Note: the PDK is modified. The flow below ran on ASAP7 with modified .lib files, in which the cells' delays, pin capacitances and power were randomly rescaled. The results are therefore not those of the original ASAP7. The other PDK files (.lef, .gds, wire RC) are unchanged.

==> src/rtl/qif_sweep_scheduler_pkg.sv <==
// qif_pkg: shared constants, FSM state type and the QIF arithmetic used by
// qif_sweep_scheduler.
//   V_RESET_DEF / V_PEAK_DEF : default post-spike value and spike threshold
//   state_t                  : sweep FSM states
//   sat8()                   : clamp a 16-bit signed sum to [-128, 127]
//   qif_step()               : one QIF membrane update, no spike test
package qif_pkg;

    localparam logic signed [7:0] V_RESET_DEF = -8'sd20;
    localparam logic signed [7:0] V_PEAK_DEF  = 8'sd50;

    typedef enum logic {IDLE, RUN} state_t;

    function automatic logic signed [7:0] sat8(input logic signed [15:0] x);
        if (x > 16'sd127)
            return 8'sh7f;
        else if (x < -16'sd128)
            return 8'sh80;
        else
            return x[7:0];
    endfunction

    // V + (B >>> 2) + (V*V >> 4), summed in 16-bit signed.
    // V*V is formed from |V| so the square stays an unsigned 15-bit value
    // (128*128 = 16384 is the largest case).
    function automatic logic signed [7:0] qif_step(input logic signed [7:0] v,
                                                   input logic signed [7:0] b);
        logic [7:0]         mag;
        logic [14:0]        sq;
        logic signed [15:0] v16;
        logic signed [15:0] b16;
        logic signed [15:0] sum;
        mag = v[7] ? 8'(-v) : v;
        sq  = 15'(mag) * 15'(mag);
        v16 = {{8{v[7]}}, v};
        b16 = {{8{b[7]}}, b};
        sum = v16 + (b16 >>> 2) + $signed({5'b0, sq[14:4]});
        return sat8(sum);
    endfunction

endpackage

==> src/rtl/qif_sweep_scheduler_if.sv <==
// Configuration and spike-event bus of qif_sweep_scheduler.
//   cfg_we/cfg_addr/cfg_data : write strobe, neuron index, signed B value
//   evt_valid/evt_ready      : spike-event handshake toward the spike router
//   evt_id                   : index of the spiking neuron at the FIFO head
// master = scheduler side, slave = configuring / event-consuming side.
interface qif_sweep_scheduler_if #(
    parameter int IDX_W = 3
) ();
    logic             cfg_we;
    logic [IDX_W-1:0] cfg_addr;
    logic [7:0]       cfg_data;
    logic             evt_valid;
    logic             evt_ready;
    logic [IDX_W-1:0] evt_id;

    modport master (
        input  cfg_we, cfg_addr, cfg_data, evt_ready,
        output evt_valid, evt_id
    );

    modport slave (
        output cfg_we, cfg_addr, cfg_data, evt_ready,
        input  evt_valid, evt_id
    );
endinterface

==> src/rtl/qif_sweep_scheduler_fifo.sv <==
// spike_event_fifo: small circular FIFO of spike ids.
//   clk, rst_n      : clock, asynchronous active-high reset
//   push, push_data : write request; accepted when not full, or when full and
//                     a pop happens in the same cycle
//   full            : FIFO holds DEPTH entries
//   pop             : read request, only acts while valid
//   valid, head     : non-empty flag and head entry (head reads 0 when empty)
// Dropped pushes are counted by the parent.
module spike_event_fifo #(
    parameter int W     = 3,
    parameter int DEPTH = 4
) (
    input  logic         clk,
    input  logic         rst_n,
    input  logic         push,
    input  logic [W-1:0] push_data,
    output logic         full,
    input  logic         pop,
    output logic         valid,
    output logic [W-1:0] head
);
    localparam int AW = $clog2(DEPTH);

    logic [DEPTH-1:0][W-1:0] mem;
    logic [AW-1:0]           wr_ptr;
    logic [AW-1:0]           rd_ptr;
    logic [AW:0]             count;
    logic                    do_push;
    logic                    do_pop;

    assign valid   = (count != '0);
    assign full    = (count == (AW+1)'(DEPTH));
    assign do_pop  = pop && valid;
    // A full FIFO still accepts a push when the head leaves in the same cycle.
    assign do_push = push && (!full || do_pop);
    assign head    = valid ? mem[rd_ptr] : '0;

    // Pointers wrap naturally because DEPTH is a power of two.
    always_ff @(posedge clk or posedge rst_n) begin
        if (rst_n) begin
            mem    <= '0;
            wr_ptr <= '0;
            rd_ptr <= '0;
            count  <= '0;
        end else begin
            if (do_push) begin
                mem[wr_ptr] <= push_data;
                wr_ptr      <= wr_ptr + 1'b1;
            end
            if (do_pop)
                rd_ptr <= rd_ptr + 1'b1;
            case ({do_push, do_pop})
                2'b10:   count <= count + 1'b1;
                2'b01:   count <= count - 1'b1;
                default: ;
            endcase
        end
    end
endmodule

==> src/rtl/qif_sweep_scheduler.sv <==
// qif_sweep_scheduler: one QIF update datapath shared by NUM_NEURONS virtual
// neurons. Each tick sweeps all neurons once in index order, one per cycle.
//   clk, rst_n       : clock; rst_n is an asynchronous reset asserted HIGH
//   tick             : starts a sweep; a tick while busy only sets overrun
//   busy             : sweep in progress
//   sweep_done       : one-cycle pulse after the last neuron update
//   overrun          : sticky, cleared only by reset
//   obs_addr, obs_v  : registered V observation port (out of range -> 0)
//   drop_cnt         : saturating count of spikes lost to a full FIFO
//   bus (master)     : B configuration writes and spike-event stream
module qif_sweep_scheduler
    import qif_pkg::*;
#(
    parameter int               NUM_NEURONS = 8,
    parameter int               IDX_W       = 3,
    parameter int               FIFO_DEPTH  = 4,
    parameter logic signed [7:0] V_RESET    = V_RESET_DEF,
    parameter logic signed [7:0] V_PEAK     = V_PEAK_DEF
) (
    input  logic                    clk,
    input  logic                    rst_n,
    input  logic                    tick,
    output logic                    busy,
    output logic                    sweep_done,
    output logic                    overrun,
    input  logic [IDX_W-1:0]        obs_addr,
    output logic [7:0]              obs_v,
    output logic [7:0]              drop_cnt,
    qif_sweep_scheduler_if.master   bus
);
    state_t                         state_q, state_d;
    logic [IDX_W-1:0]               idx_q, idx_d;
    logic [NUM_NEURONS-1:0][7:0]    v_q;
    logic [NUM_NEURONS-1:0][7:0]    b_q;

    logic                           upd;
    logic                           last;
    logic                           spike;
    logic signed [7:0]              v_cur;
    logic signed [7:0]              b_cur;
    logic signed [7:0]              v_next;
    logic                           fifo_full;
    logic                           drop;
    logic                           cfg_ok;
    logic                           obs_ok;

    assign last   = (idx_q == IDX_W'(NUM_NEURONS - 1));
    assign busy   = (state_q == RUN);
    assign cfg_ok = bus.cfg_we && ({1'b0, bus.cfg_addr} < (IDX_W+1)'(NUM_NEURONS));
    assign obs_ok = ({1'b0, obs_addr} < (IDX_W+1)'(NUM_NEURONS));

    // ---------------- sweep FSM ----------------
    always_ff @(posedge clk or posedge rst_n) begin
        if (rst_n) begin
            state_q <= IDLE;
            idx_q   <= '0;
        end else begin
            state_q <= state_d;
            idx_q   <= idx_d;
        end
    end

    always_comb begin
        state_d = state_q;
        idx_d   = idx_q;
        upd     = 1'b0;
        unique case (state_q)
            IDLE: begin
                if (tick) begin
                    state_d = RUN;
                    idx_d   = '0;
                end
            end
            RUN: begin
                upd = 1'b1;
                if (last)
                    state_d = IDLE;
                else
                    idx_d = idx_q + 1'b1;
            end
            default: state_d = IDLE;
        endcase
    end

    // ---------------- datapath ----------------
    // The spike test looks at the stored V, so a neuron that crosses V_PEAK
    // fires on the following sweep.
    assign v_cur  = $signed(v_q[idx_q]);
    assign b_cur  = $signed(b_q[idx_q]);
    assign spike  = upd && (v_cur >= V_PEAK);
    assign v_next = spike ? V_RESET : qif_step(v_cur, b_cur);

    // A cfg write to the neuron being updated lands in b_q at the same edge,
    // so the update naturally consumes the old B.
    always_ff @(posedge clk or posedge rst_n) begin
        if (rst_n) begin
            v_q <= {NUM_NEURONS{V_RESET}};
            b_q <= '0;
        end else begin
            for (int i = 0; i < NUM_NEURONS; i++) begin
                if (upd && idx_q == IDX_W'(i))
                    v_q[i] <= v_next;
            end
            if (cfg_ok)
                b_q[bus.cfg_addr] <= bus.cfg_data;
        end
    end

    // ---------------- status / observation ----------------
    always_ff @(posedge clk or posedge rst_n) begin
        if (rst_n) begin
            sweep_done <= 1'b0;
            overrun    <= 1'b0;
            obs_v      <= '0;
            drop_cnt   <= '0;
        end else begin
            sweep_done <= upd && last;
            if (tick && busy)
                overrun <= 1'b1;
            obs_v <= obs_ok ? v_q[obs_addr] : '0;
            if (drop && drop_cnt != 8'hff)
                drop_cnt <= drop_cnt + 1'b1;
        end
    end

    // ---------------- spike event queue ----------------
    assign drop = spike && fifo_full && !(bus.evt_valid && bus.evt_ready);

    spike_event_fifo #(
        .W     (IDX_W),
        .DEPTH (FIFO_DEPTH)
    ) u_fifo (
        .clk       (clk),
        .rst_n     (rst_n),
        .push      (spike),
        .push_data (idx_q),
        .full      (fifo_full),
        .pop       (bus.evt_ready),
        .valid     (bus.evt_valid),
        .head      (bus.evt_id)
    );
endmodule
==> src/flat_wrapper.sv <==
// flat-port wrapper written by rule: the top's interface ports become plain ports
module qif_sweep_scheduler_flat import qif_pkg::*;
#(
    parameter int               NUM_NEURONS = 8,
    parameter int               IDX_W       = 3,
    parameter int               FIFO_DEPTH  = 4,
    parameter logic signed [7:0] V_RESET    = V_RESET_DEF,
    parameter logic signed [7:0] V_PEAK     = V_PEAK_DEF
)
  (clk, rst_n, tick, busy, sweep_done, overrun, obs_addr, obs_v, drop_cnt, bus_cfg_we, bus_cfg_addr, bus_cfg_data, bus_evt_ready, bus_evt_valid, bus_evt_id);
  qif_sweep_scheduler_if #(.IDX_W(IDX_W)) bus_i ();
  input  logic clk;
  input  logic rst_n;
  input  logic tick;
  output logic busy;
  output logic sweep_done;
  output logic overrun;
  input  logic [IDX_W-1:0] obs_addr;
  output logic [7:0] obs_v;
  output logic [7:0] drop_cnt;
  input wire logic [$bits(bus_i.cfg_we)-1:0] bus_cfg_we;
  input wire logic [$bits(bus_i.cfg_addr)-1:0] bus_cfg_addr;
  input wire logic [$bits(bus_i.cfg_data)-1:0] bus_cfg_data;
  input wire logic [$bits(bus_i.evt_ready)-1:0] bus_evt_ready;
  output wire logic [$bits(bus_i.evt_valid)-1:0] bus_evt_valid;
  output wire logic [$bits(bus_i.evt_id)-1:0] bus_evt_id;
  assign bus_i.cfg_we = bus_cfg_we;
  assign bus_i.cfg_addr = bus_cfg_addr;
  assign bus_i.cfg_data = bus_cfg_data;
  assign bus_i.evt_ready = bus_evt_ready;
  assign bus_evt_valid = bus_i.evt_valid;
  assign bus_evt_id = bus_i.evt_id;
  qif_sweep_scheduler #(.NUM_NEURONS(NUM_NEURONS), .IDX_W(IDX_W), .FIFO_DEPTH(FIFO_DEPTH), .V_RESET(V_RESET), .V_PEAK(V_PEAK)) u_core (.clk(clk), .rst_n(rst_n), .tick(tick), .busy(busy), .sweep_done(sweep_done), .overrun(overrun), .obs_addr(obs_addr), .obs_v(obs_v), .drop_cnt(drop_cnt), .bus(bus_i));
endmodule
==> config.mk <==
export PLATFORM = asap7
export DESIGN_NAME = qif_sweep_scheduler_flat
export DESIGN_NICKNAME = d
export VERILOG_FILES = /design/src/rtl/qif_sweep_scheduler_pkg.sv /design/src/rtl/qif_sweep_scheduler_if.sv /design/src/rtl/qif_sweep_scheduler_fifo.sv /design/src/rtl/qif_sweep_scheduler.sv /design/src/flat_wrapper.sv
export SDC_FILE = /design/constraint.sdc
export NUM_CORES = 1
export LEC_CHECK = 0
export ABC_AREA = 0
export BUFFER_PORTS_ARGS = -buffer_cell BUFx2_ASAP7_75t_R
export CORE_MARGIN = 1
export CORE_UTILIZATION = 30
export CORNER = WC
export DETAILED_ROUTE_END_ITERATION = 6
export GPL_TIMING_DRIVEN = 0
export SLEW_MARGIN = 5
export SYNTH_ARGS = -nofsm -noshare
export SYNTH_HDL_FRONTEND = slang
export SYNTH_SLANG_ARGS = --single-unit
export WC_NLDM_LIB_FILES = /design/modified/asap7sc7p5t_AO_RVT_SS_nldm_211120.lib /design/modified/asap7sc7p5t_INVBUF_RVT_SS_nldm_220122.lib /design/modified/asap7sc7p5t_OA_RVT_SS_nldm_211120.lib /design/modified/asap7sc7p5t_SIMPLE_RVT_SS_nldm_211120.lib /design/modified/asap7sc7p5t_SEQ_RVT_SS_nldm_220123.lib
==> constraint.sdc <==
# times in ps, capacitances in fF
create_clock -name clk -period 4740 [get_ports clk]
set_clock_uncertainty 10 [all_clocks]
set_input_delay 237 -clock clk [delete_from_list [all_inputs] [get_ports clk]]
set_output_delay 237 -clock clk [all_outputs]
set_load 1 [all_outputs]
==> asap7_excerpts/config.mk <==
# Excerpt of asap7/config.mk
# A value set with ?= is a default, which the design's own settings replace.
export DONT_USE_CELLS          = *x1p*_ASAP7* *xp*_ASAP7*
export DONT_USE_CELLS          += SDF* ICG*
export IO_PLACER_H             ?= M4
export IO_PLACER_V             ?= M5
export MIN_ROUTING_LAYER       ?= M2
export MIN_CLK_ROUTING_LAYER   ?= M4
export MAX_ROUTING_LAYER       ?= M7
==> asap7_excerpts/tech.lef <==
# Excerpt of asap7/lef/asap7_tech_1x_201209.lef
LAYER M2
  TYPE ROUTING ;
  DIRECTION HORIZONTAL ;
  WIDTH 0.018 ;
  PITCH 0.045 0.036 ;
END M2
LAYER M3
  TYPE ROUTING ;
  DIRECTION VERTICAL ;
  PITCH 0.036 ;
  WIDTH 0.018 ;
END M3
LAYER M4
  TYPE ROUTING ;
  DIRECTION HORIZONTAL ;
  PITCH 0.048 ;
  WIDTH 0.024 ;
END M4
LAYER M5
  TYPE ROUTING ;
  DIRECTION VERTICAL ;
  PITCH 0.048 ;
  WIDTH 0.024 ;
END M5
LAYER M6
  TYPE ROUTING ;
  DIRECTION HORIZONTAL ;
  PITCH 0.064 ;
  WIDTH 0.032 ;
END M6
LAYER M7
  TYPE ROUTING ;
  DIRECTION VERTICAL ;
  PITCH 0.064 ;
  WIDTH 0.032 ;
  TYPE ROUTING ;
  DIRECTION VERTICAL ;
END M7
# Excerpt of asap7/lef/asap7sc7p5t_28_R_1x_220121a.lef
SITE asap7sc7p5t
  CLASS CORE ;
  SIZE 0.054 BY 0.270 ;
END asap7sc7p5t
==> asap7_excerpts/setRC.tcl <==
# Excerpt of asap7/setRC.tcl
# Resistance in kohm and capacitance in fF, per um of wire. Final timing uses extracted values instead.
set_layer_rc -layer M2 -resistance 4.62311E-02 -capacitance 1.84542E-01
set_layer_rc -layer M3 -resistance 3.63251E-02 -capacitance 1.53955E-01
set_layer_rc -layer M4 -resistance 2.03083E-02 -capacitance 1.89434E-01
set_layer_rc -layer M5 -resistance 1.93005E-02 -capacitance 1.71593E-01
set_layer_rc -layer M6 -resistance 1.18619E-02 -capacitance 1.76146E-01
set_layer_rc -layer M7 -resistance 1.25311E-02 -capacitance 1.47030E-01
set_wire_rc -signal -resistance 3.23151E-02 -capacitance 1.73323E-01
set_wire_rc -clock -resistance 5.13971E-02 -capacitance 1.44549E-01
==> asap7_excerpts/modified/cells.lib <==
/* Modified .lib (not the original ASAP7 values) */
/* Excerpt of the modified library that the flow read. It holds, for a selection of cell families,
   the type with the most total area after synthesis. It also covers part of the worst setup path
   after synthesis. Delay tables are given for some arcs of that path, cut to the rows and columns
   near its slews and loads. Where several tables fit an arc's edges, the slowest sets its delay;
   tables that set no delay on this path are left out. Further tables are examples, with their first
   few index points only. Units and nominal conditions, the same in each file, are given once. Other
   cells, attributes and tables are omitted. */
/* /design/modified/asap7sc7p5t_AO_RVT_SS_nldm_211120.lib (modified) */
library (asap7sc7p5t_AO_RVT_SS_nldm_211120) {
  delay_model : table_lookup;
  capacitive_load_unit (1,ff);
  leakage_power_unit : "1pW";
  time_unit : "1ps";
  voltage_unit : "1V";
  nom_voltage : 0.63;
  lu_table_template (delay_template_7x7_x1) {
    variable_1 : input_net_transition;
    variable_2 : total_output_net_capacitance;
  }
  cell (AO21x1_ASAP7_75t_R) {
    area : 0.08748;
    leakage_power () {
      value : 1069.03;
    }
    pin (Y) {
      direction : output;
      function : "(A1 * A2) + (B)";
    }
    pin (A1) {
      direction : input;
      capacitance : 0.529941;
      rise_capacitance : 0.529941;
      fall_capacitance : 0.522272;
    }
    pin (A2) {
      direction : input;
      capacitance : 0.5441;
      rise_capacitance : 0.543854;
      fall_capacitance : 0.5441;
    }
    pin (B) {
      direction : input;
      capacitance : 0.545015;
      rise_capacitance : 0.541101;
      fall_capacitance : 0.545015;
    }
  }
  cell (AO22x1_ASAP7_75t_R) {
    area : 0.13122;
    pin (Y) {
      direction : output;
      function : "(A1 * A2) + (B1 * B2)";
      timing () {
        related_pin : "A2";
        timing_sense : positive_unate;
        timing_type : combinational;
        when : "(A1 * !B1 * B2)";
        cell_rise (delay_template_7x7_x1) {
          index_1 ("40, 80");
          index_2 ("0.72, 1.44, 2.88");
          values ( \
            "74.0721, 84.0518, 101.671", \
            "92.1861, 102.44, 120.333" \
          );
        }
      }
    }
    pin (A1) {
      direction : input;
      capacitance : 0.357837;
      rise_capacitance : 0.357837;
      fall_capacitance : 0.356398;
    }
    pin (A2) {
      direction : input;
      capacitance : 0.392099;
      rise_capacitance : 0.389653;
      fall_capacitance : 0.392099;
    }
    pin (B1) {
      direction : input;
      capacitance : 0.380904;
      rise_capacitance : 0.380904;
      fall_capacitance : 0.375977;
    }
    pin (B2) {
      direction : input;
      capacitance : 0.407242;
      rise_capacitance : 0.407242;
      fall_capacitance : 0.407054;
    }
  }
}
/* /design/modified/asap7sc7p5t_INVBUF_RVT_SS_nldm_220122.lib (modified) */
library (asap7sc7p5t_INVBUF_RVT_SS_nldm_211120) {
  lu_table_template (delay_template_7x7_x1) {
    variable_1 : input_net_transition;
    variable_2 : total_output_net_capacitance;
  }
  cell (BUFx2_ASAP7_75t_R) {
    area : 0.0729;
    leakage_power () {
      value : 1640.73;
    }
    pin (Y) {
      direction : output;
      function : "A";
      timing () {
        related_pin : "A";
        timing_sense : positive_unate;
        timing_type : combinational;
        cell_rise (delay_template_7x7_x1) {
          index_1 ("20, 40, 80");
          index_2 ("2.88, 5.76");
          values ( \
            "56.2726, 71.7438", \
            "67.1934, 82.679", \
            "83.7384, 99.4269" \
          );
        }
      }
    }
    pin (A) {
      direction : input;
      capacitance : 0.58754;
      rise_capacitance : 0.58754;
      fall_capacitance : 0.587395;
    }
  }
  cell (INVx1_ASAP7_75t_R) {
    area : 0.04374;
    leakage_power () {
      value : 388.937;
    }
    pin (Y) {
      direction : output;
      function : "!A";
      timing () {
        related_pin : "A";
        timing_sense : negative_unate;
        timing_type : combinational;
        cell_rise (delay_template_7x7_x1) {
          index_1 ("40, 80, 160");
          index_2 ("1.44, 2.88");
          values ( \
            "26.8262, 36.9058", \
            "36.0015, 49.924", \
            "47.861, 67.3146" \
          );
        }
      }
    }
    pin (A) {
      direction : input;
      capacitance : 0.71767;
      rise_capacitance : 0.71767;
      fall_capacitance : 0.716859;
    }
  }
}
/* /design/modified/asap7sc7p5t_OA_RVT_SS_nldm_211120.lib (modified) */
library (asap7sc7p5t_OA_RVT_SS_nldm_211120) {
  lu_table_template (delay_template_7x7_x1) {
    variable_1 : input_net_transition;
    variable_2 : total_output_net_capacitance;
  }
  power_lut_template (power_template_7x7_x1) {
    variable_1 : input_transition_time;
    variable_2 : total_output_net_capacitance;
  }
  cell (OA21x2_ASAP7_75t_R) {
    area : 0.10206;
    leakage_power () {
      value : 1522.36;
    }
    pin (Y) {
      direction : output;
      function : "(A1 * B) + (A2 * B)";
      timing () {
        related_pin : "A2";
        timing_sense : positive_unate;
        timing_type : combinational;
        cell_rise (delay_template_7x7_x1) {
          index_1 ("20, 40");
          index_2 ("2.88, 5.76");
          values ( \
            "72.3064, 90.4916", \
            "83.6375, 101.764" \
          );
        }
      }
      internal_power () {
        related_pin : "B";
        when : "(!A1 * A2)";
        rise_power (power_template_7x7_x1) {
          index_1 ("5, 10");
          index_2 ("1.44, 2.88");
          values ( \
            "0.0949813, 0.0991537", \
            "0.0936523, 0.0976778" \
          );
        }
      }
    }
    pin (A1) {
      direction : input;
      capacitance : 0.492485;
      rise_capacitance : 0.487998;
      fall_capacitance : 0.492485;
    }
    pin (A2) {
      direction : input;
      capacitance : 0.521207;
      rise_capacitance : 0.521207;
      fall_capacitance : 0.520459;
    }
    pin (B) {
      direction : input;
      capacitance : 0.510344;
      rise_capacitance : 0.510344;
      fall_capacitance : 0.504525;
    }
  }
}
/* /design/modified/asap7sc7p5t_SIMPLE_RVT_SS_nldm_211120.lib (modified) */
library (asap7sc7p5t_SIMPLE_RVT_SS_nldm_211120) {
  lu_table_template (delay_template_7x7_x1) {
    variable_1 : input_net_transition;
    variable_2 : total_output_net_capacitance;
  }
  power_lut_template (power_template_7x7_x1) {
    variable_1 : input_transition_time;
    variable_2 : total_output_net_capacitance;
  }
  cell (AND2x2_ASAP7_75t_R) {
    area : 0.08748;
    leakage_power () {
      value : 1196.98;
    }
    pin (Y) {
      direction : output;
      function : "(A * B)";
      timing () {
        related_pin : "B";
        timing_sense : positive_unate;
        timing_type : combinational;
        cell_fall (delay_template_7x7_x1) {
          index_1 ("40, 80");
          index_2 ("1.44, 2.88");
          values ( \
            "77.3195, 86.0413", \
            "98.3768, 107.9" \
          );
        }
      }
    }
    pin (A) {
      direction : input;
      capacitance : 0.465396;
      rise_capacitance : 0.465396;
      fall_capacitance : 0.45464;
    }
    pin (B) {
      direction : input;
      capacitance : 0.510004;
      rise_capacitance : 0.509484;
      fall_capacitance : 0.510004;
    }
  }
  cell (FAx1_ASAP7_75t_R) {
    area : 0.20412;
    leakage_power () {
      value : 1580.74;
    }
    pin (CON) {
      direction : output;
      function : "(!A * !B) + (!A * !CI) + (!B * !CI)";
    }
    pin (SN) {
      direction : output;
      function : "(A * B * !CI) + (A * !B * CI) + (!A * B * CI) + (!A * !B * !CI)";
    }
    pin (A) {
      direction : input;
      capacitance : 1.44602;
      rise_capacitance : 1.44602;
      fall_capacitance : 1.44318;
    }
    pin (B) {
      direction : input;
      capacitance : 1.5822;
      rise_capacitance : 1.58133;
      fall_capacitance : 1.5822;
    }
    pin (CI) {
      direction : input;
      capacitance : 1.20065;
      rise_capacitance : 1.19669;
      fall_capacitance : 1.20065;
    }
  }
  cell (MAJx2_ASAP7_75t_R) {
    area : 0.13122;
    pin (Y) {
      direction : output;
      function : "(A * B) + (A * C) + (B * C)";
      timing () {
        related_pin : "C";
        timing_sense : positive_unate;
        timing_type : combinational;
        when : "(!A * B)";
        cell_fall (delay_template_7x7_x1) {
          index_1 ("40, 80");
          index_2 ("1.44, 2.88");
          values ( \
            "60.0764, 66.4857", \
            "70.4554, 77.0804" \
          );
        }
      }
    }
    pin (A) {
      direction : input;
      capacitance : 0.478057;
      rise_capacitance : 0.477811;
      fall_capacitance : 0.478057;
    }
    pin (B) {
      direction : input;
      capacitance : 0.899758;
      rise_capacitance : 0.892534;
      fall_capacitance : 0.899758;
    }
    pin (C) {
      direction : input;
      capacitance : 0.759054;
      rise_capacitance : 0.759054;
      fall_capacitance : 0.757586;
    }
  }
  cell (NAND2x1_ASAP7_75t_R) {
    area : 0.08748;
    leakage_power () {
      value : 520.149;
    }
    pin (Y) {
      direction : output;
      function : "(!A) + (!B)";
      timing () {
        related_pin : "A";
        timing_sense : negative_unate;
        timing_type : combinational;
        cell_rise (delay_template_7x7_x1) {
          index_1 ("40, 80");
          index_2 ("0.72, 1.44");
          values ( \
            "33.8091, 40.6786", \
            "45.649, 55.0249" \
          );
        }
      }
      internal_power () {
        related_pin : "B";
        rise_power (power_template_7x7_x1) {
          index_1 ("5, 10");
          index_2 ("0.72, 1.44");
          values ( \
            "0.148641, 0.15329", \
            "0.142536, 0.148357" \
          );
        }
      }
    }
    pin (A) {
      direction : input;
      capacitance : 0.841658;
      rise_capacitance : 0.841658;
      fall_capacitance : 0.812102;
    }
    pin (B) {
      direction : input;
      capacitance : 0.841244;
      rise_capacitance : 0.84116;
      fall_capacitance : 0.841244;
    }
  }
  cell (NOR2x1_ASAP7_75t_R) {
    area : 0.08748;
    leakage_power () {
      value : 703.316;
    }
    pin (Y) {
      direction : output;
      function : "(!A * !B)";
      timing () {
        related_pin : "B";
        timing_sense : negative_unate;
        timing_type : combinational;
        cell_fall (delay_template_7x7_x1) {
          index_1 ("40, 80, 160");
          index_2 ("2.88, 5.76, 11.52");
          values ( \
            "35.9655, 50.9287, 80.5254", \
            "49.1573, 67.2045, 96.8009", \
            "67.9998, 92.9233, 129.8" \
          );
        }
      }
    }
    pin (A) {
      direction : input;
      capacitance : 0.817978;
      rise_capacitance : 0.79439;
      fall_capacitance : 0.817978;
    }
    pin (B) {
      direction : input;
      capacitance : 0.831419;
      rise_capacitance : 0.831419;
      fall_capacitance : 0.82992;
    }
  }
  cell (OR3x1_ASAP7_75t_R) {
    area : 0.08748;
    leakage_power () {
      value : 865.253;
    }
    pin (Y) {
      direction : output;
      function : "(A) + (B) + (C)";
    }
    pin (A) {
      direction : input;
      capacitance : 0.653523;
      rise_capacitance : 0.653523;
      fall_capacitance : 0.652642;
    }
    pin (B) {
      direction : input;
      capacitance : 0.607975;
      rise_capacitance : 0.600128;
      fall_capacitance : 0.607975;
    }
    pin (C) {
      direction : input;
      capacitance : 0.608595;
      rise_capacitance : 0.597963;
      fall_capacitance : 0.608595;
    }
  }
  cell (OR4x1_ASAP7_75t_R) {
    area : 0.10206;
    pin (Y) {
      direction : output;
      function : "(A) + (B) + (C) + (D)";
      timing () {
        related_pin : "D";
        timing_sense : positive_unate;
        timing_type : combinational;
        cell_fall (delay_template_7x7_x1) {
          index_1 ("20, 40");
          index_2 ("0.72, 1.44");
          values ( \
            "78.8106, 87.1502", \
            "83.0172, 91.3666" \
          );
        }
      }
    }
    pin (A) {
      direction : input;
      capacitance : 0.659246;
      rise_capacitance : 0.659246;
      fall_capacitance : 0.655892;
    }
    pin (B) {
      direction : input;
      capacitance : 0.606757;
      rise_capacitance : 0.599142;
      fall_capacitance : 0.606757;
    }
    pin (C) {
      direction : input;
      capacitance : 0.601965;
      rise_capacitance : 0.592557;
      fall_capacitance : 0.601965;
    }
    pin (D) {
      direction : input;
      capacitance : 0.624686;
      rise_capacitance : 0.613196;
      fall_capacitance : 0.624686;
    }
  }
  cell (TIEHIx1_ASAP7_75t_R) {
    area : 0.04374;
    leakage_power () {
      value : 0.530404;
    }
    pin (H) {
      direction : output;
      function : "1";
    }
  }
  cell (XNOR2x2_ASAP7_75t_R) {
    area : 0.16038;
    leakage_power () {
      value : 2197.57;
    }
    pin (Y) {
      direction : output;
      function : "(A * B) + (!A * !B)";
      timing () {
        related_pin : "A";
        timing_sense : negative_unate;
        timing_type : combinational;
        when : "!B";
        cell_rise (delay_template_7x7_x1) {
          index_1 ("10, 20, 40");
          index_2 ("1.44, 2.88");
          values ( \
            "55.6293, 62.1264", \
            "58.731, 65.2395", \
            "64.3736, 70.8784" \
          );
        }
      }
    }
    pin (A) {
      direction : input;
      capacitance : 0.911213;
      rise_capacitance : 0.910391;
      fall_capacitance : 0.911213;
    }
    pin (B) {
      direction : input;
      capacitance : 0.867379;
      rise_capacitance : 0.867379;
      fall_capacitance : 0.781384;
    }
  }
}
/* /design/modified/asap7sc7p5t_SEQ_RVT_SS_nldm_220123.lib (modified) */
library (asap7sc7p5t_SEQ_RVT_SS_nldm_220123) {
  lu_table_template (delay_template_7x7) {
    variable_1 : input_net_transition;
    variable_2 : total_output_net_capacitance;
  }
  power_lut_template (passive_power_template_7x1) {
    variable_1 : input_transition_time;
  }
  cell (DFFASRHQNx1_ASAP7_75t_R) {
    area : 0.37908;
    leakage_power () {
      value : 2122.33;
    }
    pin (QN) {
      direction : output;
      function : "IQN";
      timing () {
        related_pin : "CLK";
        timing_sense : non_unate;
        timing_type : rising_edge;
        cell_fall (delay_template_7x7) {
          index_1 ("5, 10");
          index_2 ("2.88, 5.76");
          values ( \
            "128.829, 154.311", \
            "131.13, 156.595" \
          );
        }
      }
    }
    pin (CLK) {
      direction : input;
      capacitance : 0.355865;
      rise_capacitance : 0.355865;
      fall_capacitance : 0.355385;
      internal_power () {
        when : "(!D * !RESETN * !SETN * !QN)";
        rise_power (passive_power_template_7x1) {
          index_1 ("5, 10");
          values ( \
            "0.146465, 0.14538" \
          );
        }
      }
    }
    pin (D) {
      direction : input;
      capacitance : 0.432805;
      rise_capacitance : 0.432805;
      fall_capacitance : 0.427788;
    }
    pin (RESETN) {
      direction : input;
      capacitance : 0.5773;
      rise_capacitance : 0.5773;
      fall_capacitance : 0.574874;
    }
    pin (SETN) {
      direction : input;
      capacitance : 0.841656;
      rise_capacitance : 0.841656;
      fall_capacitance : 0.841238;
    }
    ff (IQN,IQNN) {
      clear : "!SETN";
      clocked_on : "CLK";
      next_state : "!D";
      preset : "!RESETN";
    }
  }
}
# results with the modified .lib
Cells and area after synthesis, for the excerpt's cell types
Cells by type: DFFASRHQNx1 (number 153, area 57.999 µm²); NAND2x1 (number 139, area 12.160 µm²); OA21x2 (number 114, area 11.635 µm²); AND2x2 (number 96, area 8.398 µm²); AO21x1 (number 66, area 5.774 µm²); XNOR2x2 (number 36, area 5.774 µm²); INVx1 (number 125, area 5.468 µm²); OR3x1 (number 56, area 4.899 µm²); FAx1 (number 23, area 4.695 µm²); NOR2x1 (number 40, area 3.499 µm²); BUFx2 (number 45, area 3.280 µm²); OR4x1 (number 14, area 1.429 µm²); MAJx2 (number 10, area 1.312 µm²); AO22x1 (number 7, area 0.919 µm²); TIEHIx1 (number 1, area 0.044 µm²); types not in the excerpt (30) (number 274, area 32.353 µm²); all cells (number 1199, area 159.636 µm²).

Worst setup path after synthesis, arc by arc
No wires, ideal clock.

Path type: reg-to-reg. Launch clock arrival: 0.0 ps.

Arc by arc: DFFASRHQNx1 (timing arc CLK -> QN, edge in and out rise -> fall, slew at the input 0.0 ps, load capacitance 4.67 fF, arc delay 142.4 ps); INVx1 (timing arc A -> Y, edge in and out fall -> rise, slew at the input 95.3 ps, load capacitance 1.86 fF, arc delay 42.6 ps); BUFx2 (timing arc A -> Y, edge in and out rise -> rise, slew at the input 51.8 ps, load capacitance 5.43 fF, arc delay 85.9 ps); AO21x1 (timing arc A2 -> Y, edge in and out rise -> rise, slew at the input 71.3 ps, load capacitance 1.32 fF, arc delay 79.0 ps); AO22x1 (timing arc A2 -> Y, edge in and out rise -> rise, slew at the input 47.1 ps, load capacitance 1.35 fF, arc delay 86.1 ps); NOR2x1 (timing arc B -> Y, edge in and out rise -> fall, slew at the input 51.8 ps, load capacitance 3.70 fF, arc delay 44.4 ps); BUFx2 (timing arc A -> Y, edge in and out fall -> fall, slew at the input 53.3 ps, load capacitance 4.99 fF, arc delay 86.9 ps); OA211x2 (timing arc C -> Y, edge in and out fall -> fall, slew at the input 52.4 ps, load capacitance 0.52 fF, arc delay 123.0 ps); OR5x1 (timing arc D -> Y, edge in and out fall -> fall, slew at the input 35.8 ps, load capacitance 2.49 fF, arc delay 119.4 ps); BUFx2 (timing arc A -> Y, edge in and out fall -> fall, slew at the input 59.3 ps, load capacitance 5.79 fF, arc delay 93.2 ps); AND2x2 (timing arc B -> Y, edge in and out fall -> fall, slew at the input 58.6 ps, load capacitance 2.36 fF, arc delay 92.9 ps); XNOR2x2 (timing arc A -> Y, edge in and out fall -> rise, slew at the input 39.7 ps, load capacitance 2.57 fF, arc delay 69.4 ps); (+14 left out); OR4x1 (timing arc D -> Y, edge in and out fall -> fall, slew at the input 26.6 ps, load capacitance 0.55 fF, arc delay 78.2 ps); AO21x1 (timing arc B -> Y, edge in and out fall -> fall, slew at the input 27.6 ps, load capacitance 0.54 fF, arc delay 62.1 ps); AND4x1 (timing arc D -> Y, edge in and out fall -> fall, slew at the input 24.5 ps, load capacitance 2.68 fF, arc delay 77.3 ps); MAJx2 (timing arc C -> Y, edge in and out fall -> fall, slew at the input 59.8 ps, load capacitance 0.46 fF, arc delay 60.8 ps); AO221x1 (timing arc C -> Y, edge in and out fall -> fall, slew at the input 21.1 ps, load capacitance 0.46 fF, arc delay 80.9 ps); OA211x2 (timing arc A2 -> Y, edge in and out fall -> fall, slew at the input 31.6 ps, load capacitance 1.30 fF, arc delay 99.4 ps); OA33x2 (timing arc B3 -> Y, edge in and out fall -> fall, slew at the input 42.9 ps, load capacitance 1.63 fF, arc delay 119.6 ps); NAND2x1 (timing arc A -> Y, edge in and out fall -> rise, slew at the input 50.8 ps, load capacitance 0.96 fF, arc delay 39.5 ps); OA31x2 (timing arc B1 -> Y, edge in and out rise -> rise, slew at the input 41.9 ps, load capacitance 1.98 fF, arc delay 94.1 ps); BUFx6f (timing arc A -> Y, edge in and out rise -> rise, slew at the input 45.2 ps, load capacitance 5.76 fF, arc delay 60.3 ps); OA21x2 (timing arc A2 -> Y, edge in and out rise -> rise, slew at the input 33.3 ps, load capacitance 4.23 fF, arc delay 88.3 ps); OA21x2 (timing arc A1 -> Y, edge in and out rise -> rise, slew at the input 70.5 ps, load capacitance 0.43 fF, arc delay 82.0 ps).

Data arrival time: 2682.3 ps. Data required time: 4683.1 ps. Slack: 2000.7 ps.

# results with the modified .lib
==> reports/summary.txt <==
Status: finished, final reports clean
Final WL: 3820 um
CP Class: flop to flop
Nature of the critical path endpoint: flop
Xor/xnor cell area share of the yosys netlist: 4.12%
Hold-fix buffers, CTS: 0
Largest family of logic cells by synthesized area: compound AO/OA/AOI/OAI gates
CP required: 4900 ps
Final GP Congestion: 0.604
Reg2reg end: u_core.v_q[40]
Synth area leader: DFFASRHQNx1
Vias in the first global route: 10500
CTS H-tree lvls: 4
Crit-path max FO: 10
DIE AREA: 628 um^2
P&R area growth vs syn: 14.1%
Synth Cell Area: 160 um^2
Reg clk slew, reported paths: 34 ps
Reg-to-reg setup timing slack: 1659 ps
WP data arrival: 3241 ps
Leading cell type by number of instances after synthesis: DFFASRHQNx1
Io pins: 42
Post-synthesis compound-gate area fraction: 24.8%
Final-stage net count: 1457
Total track usage: 7.46%
Worst-Margin Slew: 287 ps
Layout Utilization: 34.5%
DRC viols: 0
Post-synth ARST share: 100%
Post-synth top flop: DFFASRHQNx1
Reg2reg start: u_core.idx_q[0]
Synth Instances: 1199
CTS Buffer Depth: 2
Syn Area/Cell: 0.133 um^2
Simple-Gate Fraction of Synth Area: 24.3%
Vias per cell: 7.46
Placed cell area: 176 um^2
Final-report max-slew violation count: 0
Most frequent cells after synthesis: DFFASRHQNx1 (153), NAND2x1 (139), INVx1 (125), OA21x2 (114), AND2x2 (96)
Clock Tree Root: BUFx8
Synth top area cells: DFFASRHQNx1 (36%), NAND2x1 (7.6%), OA21x2 (7.3%), AND2x2 (5.3%), OA211x2 (4.1%)
WP buf/inv: 9
DR iter-0 viols: 315
CP Launch Point: u_core.idx_q[0]
Grt ovf: 0
Yosys warns: 1
Post-synthesis adder-cell area fraction: 3.76%
Setup Buffers After CTS: 0
Core region area: 528 um^2
Sequential share of the synthesized area: 36.3%
Clock Latency Late Sink: 220 ps
Clk sink count: 153
Final setup vio count: 0
Port buffer count: 39
Synth cell types: 45
Fraction of layout instances using a drive strength above 1: 36.4%
Max cap viols: 0
Post-synthesis sequential element count: 153
CTS tree: built
Largest net degree at the start of global routing: 45
Routed Antenna Nets: 0
WL/cell: 2.39 um
Tcrit/Tclk final: 65.0%
Max-slew headroom: 10.2%
DP HPWL: 2870 um
CP peak stage delay: 153 ps
Path depth of the worst reg2reg path: 35
Die width: 25.1 um
Post-route cell area: 182 um^2
Ant diodes: 0
Fin. Hold Viols: 0
Die span in y: 25.1 um
Peak Freq: 325 MHz
Drt pass-1 iters: 4
Vias post-DR: 11900
Yosys top cell area share: 36.3%
# resized after CTS: 0
CP max-delay cell: DFFASRHQNx1
Hold_ws: 38.8 ps
Hold Crit Class: input pin to async pin
Post-route minimum period: 3081 ps
First-pass GRT wire length: 5830 um
CP delay by family, top: compound AO/OA/AOI/OAI gates
Clock buffer count from CTS: 17
Worst Setup Start Kind: flop
Most used cell, CP: INVx1
Setup_tns: 0 ps
Row count: 85
Unrepaired setup endpoints after global routing: false
Starting Density: 30.2%
-- stage by stage --
stage | std cells | setup slack [ps]
after floorplan | 1351 | 2001
after detailed placement | 1566 | 1671
final | 1596 | 1659
after global routing | 1596 | 1551
after CTS | 1596 | 1653
after global placement | 1560 | 1692
-- state kept, by name, summed over array words and instances, names as in the netlist --
register and cells:
u_core.u_fifo.count 3, u_core.v_q 64, u_core.u_fifo.wr_ptr 2, u_core.busy 1
u_core.b_q 48, u_core.overrun 1, u_core.u_fifo.rd_ptr 2, u_core.u_fifo.mem 12
u_core.obs_v 8, u_core.drop_cnt 8, u_core.sweep_done 1, u_core.idx_q 3
-- kinds of logic (layout without fill, tap and decap cells) --
kind of cell	count (synthesis)	count (layout)
and+or+nand+nor	430	430
AOI/OAI and AO/OA	352	352
buffers and inverters	189	264
DFF	153	153
xor gates and xnor gates	41	41
adders and majority gates	33	33
other	1	153
-- final cells by class --
type / instances / area, um^2
flip-flops and latches: 153 / 58.0
repair buffers: 45 / 4.33
tie cells: 153 / 6.69
plain buffers: 60 / 4.86
well taps: 170 / 4.96
fillers: 2509 / 346
clock inverters: 11 / 0.642
multi-input cells: 856 / 91.0
inverters: 129 / 5.74
clock buffers: 19 / 5.83
-- worst max-delay path by stage --
| stage | end | cells past startpoint |
|---|---|---|
| floorplan | u_core.v_q[40] | 35 |
| global placement | u_core.v_q[41] | 35 |
| detailed placement | u_core.v_q[41] | 35 |
| CTS | u_core.v_q[41] | 35 |
| global route | u_core.v_q[25] | 35 |
| finish | u_core.v_q[40] | 35 |
-- cell usage in the layout (no fill, tap or decap), drive strengths merged, types with 25 or more instances in the layout --
cell type,count
BUF,124
INV,140
AND2,96
TIEHI,153
OA21,114
NOR2,40
OA211,56
DFFASRHQN,153
OR3,56
AOI21,25
AO21,88
NAND2,141
AND3,36
XNOR2,36
-- per-layer routing --
metal	wire [um]	share of wire (%)	global-route usage, %	up-vias
M2	1510	40	17.6	6889
M1	-	-	-	4330
M7	0	0	0	-
M4	255	6.7	1.31	55
M6	0	0	0	0
M5	66	1.7	1.47	4
M3	1980	52	15.8	630
Power is left out: the tool's default activity adds up to more than one toggle a clock period on the data nets, which glitch-free logic cannot reach.
